## src/rtl/tff_toggle_monitor.sv

```systemverilog
// Toggle activity monitor for the TFF output Q.
// Counts rising/falling edges of q_in over a programmable window.
module tff_toggle_monitor #(
  parameter int CNT_W = 8,
  parameter int WIN_W = 8
) (
  input  logic             clk,
  input  logic             reset,
  input  logic             q_in,
  input  logic             start,
  input  logic [WIN_W-1:0] window_len,
  output logic             busy,
  output logic [CNT_W-1:0] rise_cnt,
  output logic [CNT_W-1:0] fall_cnt,
  output logic             saturated,
  output logic             result_valid,
  input  logic             result_ready
);

  typedef enum logic [1:0] {
    IDLE,
    MEASURE,
    REPORT
  } state_e;

  localparam logic [CNT_W-1:0] CNT_MAX = '1;

  state_e           state_q, state_d;
  logic             q_dly_q;
  logic [WIN_W-1:0] win_q, win_d;
  logic [CNT_W-1:0] rise_q, rise_d;
  logic [CNT_W-1:0] fall_q, fall_d;
  logic             sat_q, sat_d;
  logic             busy_q, busy_d;
  logic             valid_q, valid_d;
  logic             rise, fall;

  assign rise = q_in & ~q_dly_q;
  assign fall = ~q_in & q_dly_q;

  always_comb begin
    state_d = state_q;
    win_d   = win_q;
    rise_d  = rise_q;
    fall_d  = fall_q;
    sat_d   = sat_q;
    valid_d = valid_q;
    unique case (state_q)
      IDLE: begin
        if (start && (window_len != '0)) begin
          state_d = MEASURE;
          win_d   = window_len;
          rise_d  = '0;
          fall_d  = '0;
          sat_d   = 1'b0;
        end
      end
      MEASURE: begin
        // Counters stick at max; the lost edge is flagged instead.
        if (rise) begin
          if (rise_q == CNT_MAX) sat_d = 1'b1;
          else rise_d = rise_q + CNT_W'(1);
        end
        if (fall) begin
          if (fall_q == CNT_MAX) sat_d = 1'b1;
          else fall_d = fall_q + CNT_W'(1);
        end
        win_d = win_q - WIN_W'(1);
        if (win_q == WIN_W'(1)) begin
          state_d = REPORT;
          valid_d = 1'b1;
        end
      end
      REPORT: begin
        if (result_ready) begin
          state_d = IDLE;
          valid_d = 1'b0;
        end
      end
      default: begin
        state_d = IDLE;
        valid_d = 1'b0;
      end
    endcase
    busy_d = (state_d != IDLE);
  end

  always_ff @(posedge clk or posedge reset) begin
    if (reset) begin
      state_q <= IDLE;
      q_dly_q <= 1'b0;
      win_q   <= '0;
      rise_q  <= '0;
      fall_q  <= '0;
      sat_q   <= 1'b0;
      busy_q  <= 1'b0;
      valid_q <= 1'b0;
    end else begin
      state_q <= state_d;
      q_dly_q <= q_in;
      win_q   <= win_d;
      rise_q  <= rise_d;
      fall_q  <= fall_d;
      sat_q   <= sat_d;
      busy_q  <= busy_d;
      valid_q <= valid_d;
    end
  end

  assign busy         = busy_q;
  assign rise_cnt     = rise_q;
  assign fall_cnt     = fall_q;
  assign saturated    = sat_q;
  assign result_valid = valid_q;

endmodule
```

## config.mk

```make
export PLATFORM = asap7
export DESIGN_NAME = tff_toggle_monitor
export DESIGN_NICKNAME = d
export VERILOG_FILES = /design/src/rtl/tff_toggle_monitor.sv
export SDC_FILE = /design/constraint.sdc
export NUM_CORES = 1
export LEC_CHECK = 0
export ABC_AREA = 1
export BUFFER_PORTS_ARGS = -buffer_cell BUFx3_ASAP7_75t_R
export CORE_MARGIN = 3
export CORE_UTILIZATION = 45
export CORNER = BC
export DETAILED_ROUTE_END_ITERATION = 12
export PLACE_DENSITY = 0.77
export SETUP_SLACK_MARGIN = 50.0
export SYNTH_ARGS = -nofsm -noshare
export SYNTH_HDL_FRONTEND = slang
export SYNTH_SLANG_ARGS = --single-unit
```

## constraint.sdc

```tcl
# times in ps, capacitances in fF
create_clock -name clk -period 290 [get_ports clk]
set_input_delay 43.5 -clock clk [delete_from_list [all_inputs] [get_ports clk]]
set_output_delay 43.5 -clock clk [all_outputs]
set_load 10 [all_outputs]
```

== Yosys cells after proc, flatten, opt, wreduce, memory -nomap -nowiden ==
Index checks and enable logic that the tools add are counted.

* Bits in registers: 30
* Output and inout bits: 19
* Logic and storage cells: 59

* Add/sub/neg operators: 3
* Equal/unequal tests: 12
* Mux-type cells: 22
* Bitwise logic cells: 5
* Reductions and logical operators: 9

{| class="wikitable"
|+ Operators by type and width
! cell !! number
|-
| $mux 8 || 6
|-
| $pmux 8 s2 || 3
|-
| $add 8x1->8 const B || 2
|-
| $eq 8x8->1 const B || 2
|-
| $ne 2x2->1 const B || 7
|-
| $eq 8x1->1 const B || 1
|-
| $reduce_and 4->1 || 2
|-
| $reduce_bool 8->1 || 1
|-
| $sub 8x1->8 const B || 1
|-
| $mux 1 || 7
|-
| $mux 2 || 3
|-
| $pmux 2 s3 || 1
|-
| $reduce_bool 2->1 || 2
|-
| $not 1->1 || 3
|-
| $pmux 1 s3 || 1
|-
| $reduce_and 3->1 || 1
|-
| $and 1x1->1 || 2
|-
| $eq 2x1->1 const B || 1
|-
| $eq 2x2->1 const B || 1
|-
| $logic_not 2->1 || 1
|-
| $pmux 1 s2 || 1
|-
| $reduce_and 2->1 || 1
|-
| $logic_and 1x1->1 || 1
|}

== Depth between registers and ports, before layout ==
Gate-level depths: netlist of run 1.

* Depth after elaboration: 6
* Gate-level depth with buffers: 8
* Mapped depth without buffers: 7

== Least setup slack after synthesis of run 1 ==
OpenSTA, ideal clock, no wires.

* Path type: register -> register
* Start point: register fall_q[4] (netlist: fall_cnt[4])
* End point: register fall_q[5] (netlist: fall_cnt[5])
* Library setup time: 15.2 ps
* Data arrival time: 167.9 ps
* Setup slack: 107.0 ps
* Cell stages (with the launch flop): 6
* Clock period less this slack: 183.0 ps
* Cell sequence: DFFASRHQNx1 > INVx1 > NAND3x1 > XOR2x2 > NAND2x1 > OAI21x1

* Longest elaborated chain between the ends: 4

{| class="wikitable"
|+ RTL lines
! item !! line !! RTL
|-
| start, declared || 32 || <nowiki>logic [CNT_W-1:0] fall_q, fall_d;</nowiki>
|-
| start signal, assigned || 103 || <nowiki>fall_q <= fall_d;</nowiki>
|-
| $add 8x1->8 || 66 || <nowiki>else fall_d = fall_q + CNT_W'(1);</nowiki>
|-
| $mux 8 || 65 || <nowiki>if (fall_q == CNT_MAX) sat_d = 1'b1;</nowiki>
|-
| $mux 8 || 64 || <nowiki>if (fall) begin</nowiki>
|-
| $pmux 8 s2 || 48 || <nowiki>unique case (state_q)</nowiki>
|}

Several ways; a longest one is shown, not always the timed one. The select of a mux whose other input is x is not followed.
A chain may end at the register's enable or synchronous reset.

== Final worst setup path of run 1 ==
* Start point: register state_q[0]
* End point: register rise_q[6] (netlist: rise_cnt[6])

* Longest elaborated chain between the ends: 3

{| class="wikitable"
|+ RTL lines
! item !! line !! RTL
|-
| start, declared || 28 || <nowiki>state_e state_q, state_d;</nowiki>
|-
| start signal, assigned || 99 || <nowiki>state_q <= state_d;</nowiki>
|-
| $eq 2x1->1 or $logic_not 2->1 (tied branches) || 48 ||
|-
| $ne 2x2->1 (no line) or $reduce_bool 2->1 (tied branches) || n/a ||
|-
| $reduce_and 4->1 (no line) || n/a ||
|-
| end signal, assigned || 102 || <nowiki>rise_q <= rise_d;</nowiki>
|-
| end, declared || 31 || <nowiki>logic [CNT_W-1:0] rise_q, rise_d;</nowiki>
|}

Several ways; a longest one is shown, not always the timed one.

==> results_dict.tcl, run 1 <==
set metrics [dict create \
    fin_crit_sh 0.751 \
    holdWs_ps 4.20 \
    synth_fa_ha_area_frac 0 \
    rsz0062_at_grt "false" \
    fp.dieH_um 14.4 \
    grt_util_all_layers 0.0346 \
    syn_inst 235 \
    synthesis.area_um2 31.8 \
    syn_avg_cell_area_um2 0.135 \
    drv_slew 0 \
    reg2reg_slack_ps 72 \
    worst-path-max-fanout 12 \
    ios 32 \
    drt_iter0_markers 58 \
    startpoint_type "register" \
    area_growth_pct 15.7 \
    hold_class "in -> reg" \
    drv_cap 0 \
    fillCellCount 370 \
    drt-wirelength-per-cell_um 1.59 \
    grt_pass1_vias 1935 \
    wl_m2_um 213 \
    grt_pass1_wl_um 941 \
    finClkSkew_ps 3.22 \
    vias 1997 \
    p_leak_nw 18.5 \
    clockBufferDepth 2 \
    synth_top_area_frac 0.358 \
    clock_sinks 30 \
    grt_max_degree 31 \
    crit_path_start "state_q[0]" \
    num_antenna_cells 0 \
    start_util 0.469 \
    cts_setup_buffers 0 \
    instances_no_fill 351 \
    grt-ovfl-total 0 \
    nets 303 \
    dpl.hpwl_um 459 \
    htree_levels 2 \
    fin_tns_setup_ps 0 \
    yosys_warnings 1 \
    synth-seq-cells 30 \
    relSlewSlack 0.407 \
    critPathArrivalTime_ps 242 \
    synth-compound-area-share 0.183 \
    cts-root-buf "BUFx2" \
    synth_area_leaders "DFFASRHQNx1, OAI21x1, NAND2x1" \
    synth_simple_gate_area_frac 0.309 \
    status "finished clean" \
    timing.rr.start "state_q[0]" \
    viasPerCell 5.69 \
    die-area_um2 207 \
    cts_tree "built" \
    worst-r2r-cell-count 5 \
    fin_crit_ps 218 \
    ys_seq_area_frac 0.358 \
    drive_above_1_share 0.271 \
    drc 0 \
    cts_made_buffers 5 \
    path_clk_slew_ps 22 \
    port_buffers 31 \
    core_area_um2 67.8 \
    finalHoldViolations 0 \
    yosysUniqueCellTypes 25 \
    wl_m4_um 58 \
    clock_latency_ps 37 \
    path_class "reg -> reg" \
    wl_m3_um 251 \
    finalPower_mw 1.04 \
    endpoint "rise_cnt[6]" \
    placementRows 30 \
    r2r-end "rise_cnt[6]" \
    cts_resized 0 \
    routed_wl_um 559 \
    drtAntennaViolNets 0 \
    fmaxAchievable_ghz 4.59 \
    ir_drop_v 0.00473 \
    powerDensity_nw_per_um2 28400 \
    synth_comb_area_leader "simple AND/OR/NAND/NOR gates" \
    synthXorXnorAreaFrac 0.0454 \
    fin_util 0.542 \
    firstDrtPassIters 2 \
    worst_pin_slew_ps 190 \
    critical_path_required_ps 315 \
    yosysTopAreaCell "DFFASRHQNx1" \
    die_w_um 14.4 \
    setup_viol 0 \
    holdBufCountCts 0 \
    cp-end-kind "register" \
    gp_congestion 0.521 \
    dp.cells 343 \
]
## synthesized netlist by cell type
library cell,number
AO21x1,12
INVx1,29
AND4x1,3
BUFx4f,2
AOI211x1,2
NAND2x1,33
AND2x2,5
OA21x2,4
NOR2x2,7
INVx2,6
NAND2x2,7
NAND3x1,4
XOR2x2,9
INVx4,1
OR2x2,1
NOR2x1,23
AND3x1,7
BUFx3,2
DFFASRHQNx1,30
OAI21x1,26
TIEHIx1,1
AOI21x1,7
AOI22x1,1
NOR3x1,5
BUFx6f,8
## layout make-up
cell class                 count  area, um2  share of cell area
multi-input combinational    156       17.1               0.464
sequential                    30       11.4               0.309
timing repair buffer          31       2.71              0.0738
tap                           60       1.75              0.0476
inverter                      36       1.71              0.0464
tie                           30       1.31              0.0357
clock buffer                   8      0.846              0.0230
## state kept, by name, indices dropped and copies added, names as in the netlist
name          flops
saturated         1
q_dly_q           1
rise_cnt          8
result_valid      1
state_q           2
fall_cnt          8
busy              1
win_q             8
## worst max-delay path: stages, from the launching register on
cell	delay [ps]
DFFASRHQNx1	66
NOR2x2	33
INVx4	18
AOI211x1	50
OAI21x1	23
NAND2x2	10
## layer usage
layer / global-route usage / vias to the layer above / part of all wire
M4: 0.0190 / 27 / 0.10
M6: 0 / 0 / 0
M2: 0.0736 / 1063 / 0.38
M3: 0.0617 / 95 / 0.45
M7: 0 / - / 0
M1: - / 812 / -
M5: 0.0154 / 0 / 0.064
## placed cells by master, fill, tap and decap left out, drive strengths merged, types with 7 or more instances in the layout
cell,count
BUF,39
NAND2,40
AND3,7
XOR2,9
NOR2,30
INV,36
AO21,12
OAI21,26
DFFASRHQN,30
TIEHI,30
AOI21,7
## logic make-up (layout without fill, tap and decap cells)
| kind of cell | after synthesis | count (layout) |
|---|---|---|
| compound gates | 52 | 52 |
| xor+xnor | 9 | 9 |
| buf+inv | 48 | 75 |
| flops | 30 | 30 |
| other cells | 1 | 30 |
| simple gates | 95 | 95 |
## power by group
| part | leakage, nW | switching (mW) | internal (mW) | total, mW |
|---|---|---|---|---|
| clock | 0.641 | 0.0536 | 0.0660 | 0.120 |
| sequential | 3.34 | 0.110 | 0.229 | 0.339 |
| combinational | 14.5 | 0.357 | 0.228 | 0.585 |
## worst min-delay path by stage
| stage | start | end | cells after the start |
|---|---|---|---|
| after detailed placement | rise_cnt[4] | rise_cnt[4] | 1 |
| after global placement | rise_cnt[4] | rise_cnt[4] | 1 |
| after floorplan | q_in | q_dly_q | 0 |
| final | q_in | q_dly_q | 1 |
| after CTS | q_in | q_dly_q | 1 |
| after global routing | q_in | q_dly_q | 1 |
## metrics by stage
stage	area [um2]	setup WS, ps
2_1_floorplan	33.0	107
3_3_place_gp	35.9	81.0
3_5_place_dp	35.9	76.6
4_1_cts	36.8	73.6
5_1_grt	36.8	64.7
6_report	36.8	72.3
Power figures use the tool's default switching activity.
==> run 2: changes to the inputs <==
ABC_AREA = 0   (was 1)
PLACE_DENSITY = 0.78   (was 0.77)
clock period = 220 ps   (was 290 ps; I/O delays follow)
==> run 2 against run 1 <==
  * Power down 36%
  * Hold slack better by 1.0 ps
  * Synthesized cell count shrank 21%
  * Routed wire length is 10% higher
  * Critical path type unchanged
==> results_dict.tcl, run 2 <==
set metrics [dict create \
    regArea_um2 11.4 \
    synth-compound-area-share 0.222 \
    finalPower_mw 0.668 \
    drv_slew 0 \
    clock_sinks 30 \
    grt_pass1_wl_um 945 \
    gr-usage-m2 0.0838 \
    cts_made_buffers 5 \
    ir_drop_v 0.00445 \
    vias 2152 \
    fp.dieH_um 13.6 \
    place_ws_ps 27.6 \
    port_buffers 31 \
    critPathArrivalTime_ps 204 \
    core_area_um2 54.7 \
    drtAntennaViolNets 0 \
    die-area_um2 184 \
    setup_viol 0 \
    fin_area_um2 34.8 \
    routed_wl_um 616 \
    grt_util_all_layers 0.0406 \
    busiest_layer "M2" \
    startpoint_type "register" \
    holdWs_ps 5.23 \
    worst-path-max-fanout 7 \
    cp-end-kind "register" \
    finalHoldViolations 0 \
    area_growth_pct 35.2 \
    hold_class "in -> reg" \
    path_class "reg -> reg" \
    drv_cap 0 \
    drc 0 \
    synth_simple_gate_area_frac 0.254 \
    critical_path_required_ps 245 \
    instances_no_fill 328 \
    worst_pin_slew_ps 70.4 \
    synth_area_leaders "DFFASRHQNx1, INVx1, AND3x1" \
    synth_top_area_frac 0.441 \
    synth_fa_ha_area_frac 0 \
    viasPerCell 6.56 \
    fin_util 0.637 \
    clockBufferDepth 2 \
    multiInputGateArea_um2 12.6 \
    dpl.hpwl_um 448 \
    final_common_cell "BUFx3" \
    ys.flop_type "DFFASRHQNx1" \
    grtUsagem4 0.0204 \
    gp_congestion 0.530 \
    ys_seq_area_frac 0.441 \
    cts-root-buf "BUFx2" \
    synthXorXnorAreaFrac 0 \
    status "finished clean" \
    syn_inst 185 \
    synthesis.area_um2 25.8 \
    synth-seq-cells 30 \
    grt_pass1_vias 1948 \
    p_leak_nw 21.1 \
    ios 32 \
    htree_levels 2 \
    synth_comb_area_leader "simple AND/OR/NAND/NOR gates" \
    synthTopCellsByCount "INVx1, DFFASRHQNx1, AND3x1" \
    path_clk_slew_ps 22 \
    wl_m2_um 218 \
    relSlewSlack 0.780 \
    syn_avg_cell_area_um2 0.139 \
    wl_m4_um 69 \
    yosysTopAreaCell "DFFASRHQNx1" \
    drive_above_1_share 0.405 \
    fin_crit_sh 0.812 \
    fmaxAchievable_ghz 5.59 \
    fillCellCount 306 \
    fin_crit_ps 179 \
    cts_tree "built" \
    grt_max_degree 31 \
    grt_use_m3 0.0741 \
    yosys_warnings 1 \
    final_cell_mix "BUFx3, DFFASRHQNx1, TIEHIx1" \
    rsz0062_at_grt "true" \
    nets 286 \
    num_antenna_cells 0 \
    dp.cells 299 \
    finClkSkew_ps 3.54 \
    wl_m3_um 282 \
    firstDrtPassIters 4 \
    synth-async-reset-ratio 1.00 \
    yosysUniqueCellTypes 30 \
    placed_area_um2 31.2 \
    powerDensity_nw_per_um2 19200 \
    clock_latency_ps 38 \
    placementRows 27 \
    finalWorstSetupSlack_ps 41.3 \
    start_util 0.471 \
    grt-ovfl-total 0 \
    drt-wirelength-per-cell_um 1.88 \
    drt_iter0_markers 81 \
    die_w_um 13.6 \
    synth_most_common_cell "INVx1" \
    fin_tns_setup_ps 0 \
]
run 2: changes by cell type after synthesis, sizes merged, moves of 5 or more:
cell	before	now
XOR2	9	0
NOR2	30	11
NOR3	5	0
OR3	0	10
NAND2	40	5
AO221	0	13
INV	36	31
BUF	12	6
AND4	3	8
OAI21	26	4
OR4	0	8
AND3	7	13
run 2: timing repair:
action | CTS | global route
resized for setup | 9 | 25
gates cloned | 0 | 0
endpoints found under the hold margin | 1 | 0
hold buffers | 1 | 0
pin swaps | 11 | 12
endpoints found under the setup margin | 24 | 33
setup buffers | 14 | 6
run 2: area by class of cell:
class,count,share of cell area
multi-input combinational,117,0.360
tie,30,0.0377
sequential,30,0.326
timing repair buffer,58,0.160
clock buffer,8,0.0255
inverter,31,0.0444
tap,54,0.0452
run 2: path summary, 6_finish.rpt:
kind / start / endpoint / slack [ps] / depth (start not counted)
worst max-delay path: rise_cnt[0] / rise_cnt[1] / 41 / 4
worst min-delay path: window_len[2] / win_q[2] / 5 / 3
worst max register to register: rise_cnt[0] / rise_cnt[1] / 41 / 4
worst min register to register: saturated / saturated / 40 / 1
max in group asynchronous: reset / win_q[4] / 185 / 3
min in group asynchronous: reset / rise_cnt[2] / 13 / 3
run 2: metal layers:
layer / part of all wire / vias up
M5: 0.071 / 0
M2: 0.35 / 1174
M4: 0.11 / 34
M3: 0.46 / 125
M6: 0 / 0
M1: - / 819
M7: 0 / -
run 2: worst max-delay path: stages (launching register included):
cell and delay [ps]:
DFFASRHQNx1 46, OR5x1 39, OR4x2 34, AOI21x1 20
AO221x2 28
run 2: cells by family (layout without fill, tap and decap cells):
group / count (synthesis) / after routing
simple gates: 70 / 70
buf+inv: 37 / 97
compound gates: 47 / 47
flops: 30 / 30
other cells: 1 / 30
run 2: where the power goes:
| group | internal [mW] | switching, mW | total (mW) |
|---|---|---|---|
| sequential | 0.180 | 0.0164 | 0.197 |
| clock | 0.0915 | 0.0742 | 0.166 |
| combinational | 0.125 | 0.181 | 0.306 |
| total | 0.396 | 0.271 | 0.668 |
==> run 3: changes to the inputs <==
PLACE_DENSITY = 0.81   (was 0.78)
clock period = 144 ps   (was 220 ps; I/O delays follow)
==> run 3 against run 2 <==
  * Largest cell class is now non-clock buffers
  * Critical endpoint unchanged
  * Via count grew 14%
  * The run now ends with setup timing unresolved
  * Non-clock buffer count grew 64
  * Count of clock-buffer cells in the layout is the same
  * Hold slack lost 0.78 ps
  * Setup slack lost 75 ps
  * Clock power grew 44%
  * Final cell count grew 20%
==> results_dict.tcl, run 3 (synthesis results as in run 2) <==
set metrics [dict create \
    fin_crit_ps 178 \
    cp-end-kind "register" \
    drv_cap 0 \
    worst_pin_slew_ps 64.8 \
    vias 2461 \
    crit_chain "OR5x1, OR4x2, AOI21x1, AO221x2" \
    ir_drop_v 0.00901 \
    routed_wl_um 683 \
    rsz0062_at_grt "true" \
    placementRows 27 \
    violations "setup timing" \
    hold_class "in -> reg" \
    clock_latency_ps 37 \
    fin_tns_setup_ps -717 \
    grt-ovfl-total 0 \
    cts-root-buf "BUFx2" \
    htree_levels 2 \
    finClkSkew_ps 3.18 \
    firstDrtPassIters 4 \
    start_util 0.471 \
    p_leak_nw 31.6 \
    place_ws_ps -31.2 \
    cp_top_family "simple AND/OR/NAND/NOR gates" \
    ios 32 \
    clockBufferDepth 2 \
    area_growth_pct 65.8 \
    relSlewSlack 0.798 \
    grt_util_all_layers 0.0457 \
    powerDensity_nw_per_um2 28800 \
    instances_no_fill 392 \
    slowest_delay_ps 45 \
    core_area_um2 54.7 \
    viasPerCell 6.28 \
    drtAntennaViolNets 0 \
    drv_slew 0 \
    dpl.hpwl_um 489 \
    crit_buf_inv 0 \
    cts_made_buffers 5 \
    status "finished with violations" \
    grt_pass1_vias 2258 \
    critPathArrivalTime_ps 203 \
    dp.cells 350 \
    cts_tree "built" \
    path_clk_slew_ps 22 \
    critical_path_required_ps 169 \
    num_antenna_cells 0 \
    clock_sinks 30 \
    die_w_um 13.6 \
    fin_crit_sh 1.23 \
    fp.dieH_um 13.6 \
    die-area_um2 184 \
    nets 350 \
    finalHoldViolations 0 \
    worst-path-max-fanout 7 \
    port_buffers 31 \
    setup_viol 40 \
    startpoint_type "register" \
    final_cell_mix "BUFx3, DFFASRHQNx1, TIEHIx1" \
    finalWorstSetupSlack_ps -33.7 \
    gp_congestion 0.547 \
    cp_slowest_cell "DFFASRHQNx1" \
    drc 0 \
    drt_iter0_markers 58 \
    grt_max_degree 31 \
    grt_pass1_wl_mm 1.09 \
    path_class "reg -> reg" \
    drt-wirelength-per-cell_um 1.74 \
    drive_above_1_share 0.530 \
    final_common_cell "BUFx3" \
    fmaxAchievable_ghz 5.63 \
]
## run 3: changes by cell type in the layout (fill, tap and decap cells not counted), sizes merged
cell and change:
BUF +64
## run 3: power by group
| group | internal, mW | switching, mW | leakage, nW |
|---|---|---|---|
| Clock | 0.133 | 0.106 | 0.641 |
| Sequential | 0.275 | 0.0222 | 3.33 |
| Combinational | 0.366 | 0.328 | 27.6 |
| Total | 0.774 | 0.456 | 31.6 |
## run 3: repair_timing
item	CTS	global route
gates resized for setup	68	4
setup endpoints to repair	48	48
hold endpoints to repair	1	2
setup buffers	24	6
pin swaps	14	11
hold buffers	2	2
## run 3: layout make-up
type | count | area (um2)
tie cells | 30 | 1.31
well taps | 54 | 1.57
inverters | 31 | 1.81
flip-flops and latches | 30 | 11.4
fillers | 260 | 12.0
clock buffers | 8 | 0.846
repair buffers | 122 | 13.4
multi-input cells | 117 | 12.4
## run 3: final timing paths
path / slack (ps) / cells after the start / start / to
worst max-delay path: -34 / 4 / rise_cnt[1] / rise_cnt[1]
worst min-delay path: 4 / 4 / window_len[2] / win_q[2]
worst max register to register: -34 / 4 / rise_cnt[1] / rise_cnt[1]
worst min register to register: 51 / 2 / win_q[6] / win_q[6]
max in group asynchronous: 123 / 3 / reset / rise_cnt[7]
min in group asynchronous: 7 / 3 / reset / rise_cnt[0]
## run 3: layer usage
layer / GRT usage / wire length [um]
M4: 0.0215 / 89
M2: 0.0926 / 234
M6: 0 / 0
M5: 0.0192 / 33
M3: 0.0896 / 326
M7: 0 / 0
## run 3: worst min-delay path: stages
cell	delay [ps]
BUFx3	10
BUFx3	12
AOI22x1	7
OAI21x1	5
## run 3: through the flow
stage	utilization	hold slack, ps	power [mW]	cell area (um2)
after global placement	0.661	25.1	0.761	36.2
after floorplan	-	11.6	0.584	27.4
after detailed placement	0.661	25.2	0.765	36.2
final	0.780	4.46	1.23	42.7
after global routing	0.780	2.93	1.27	42.7
after CTS	0.766	0.179	1.22	41.9
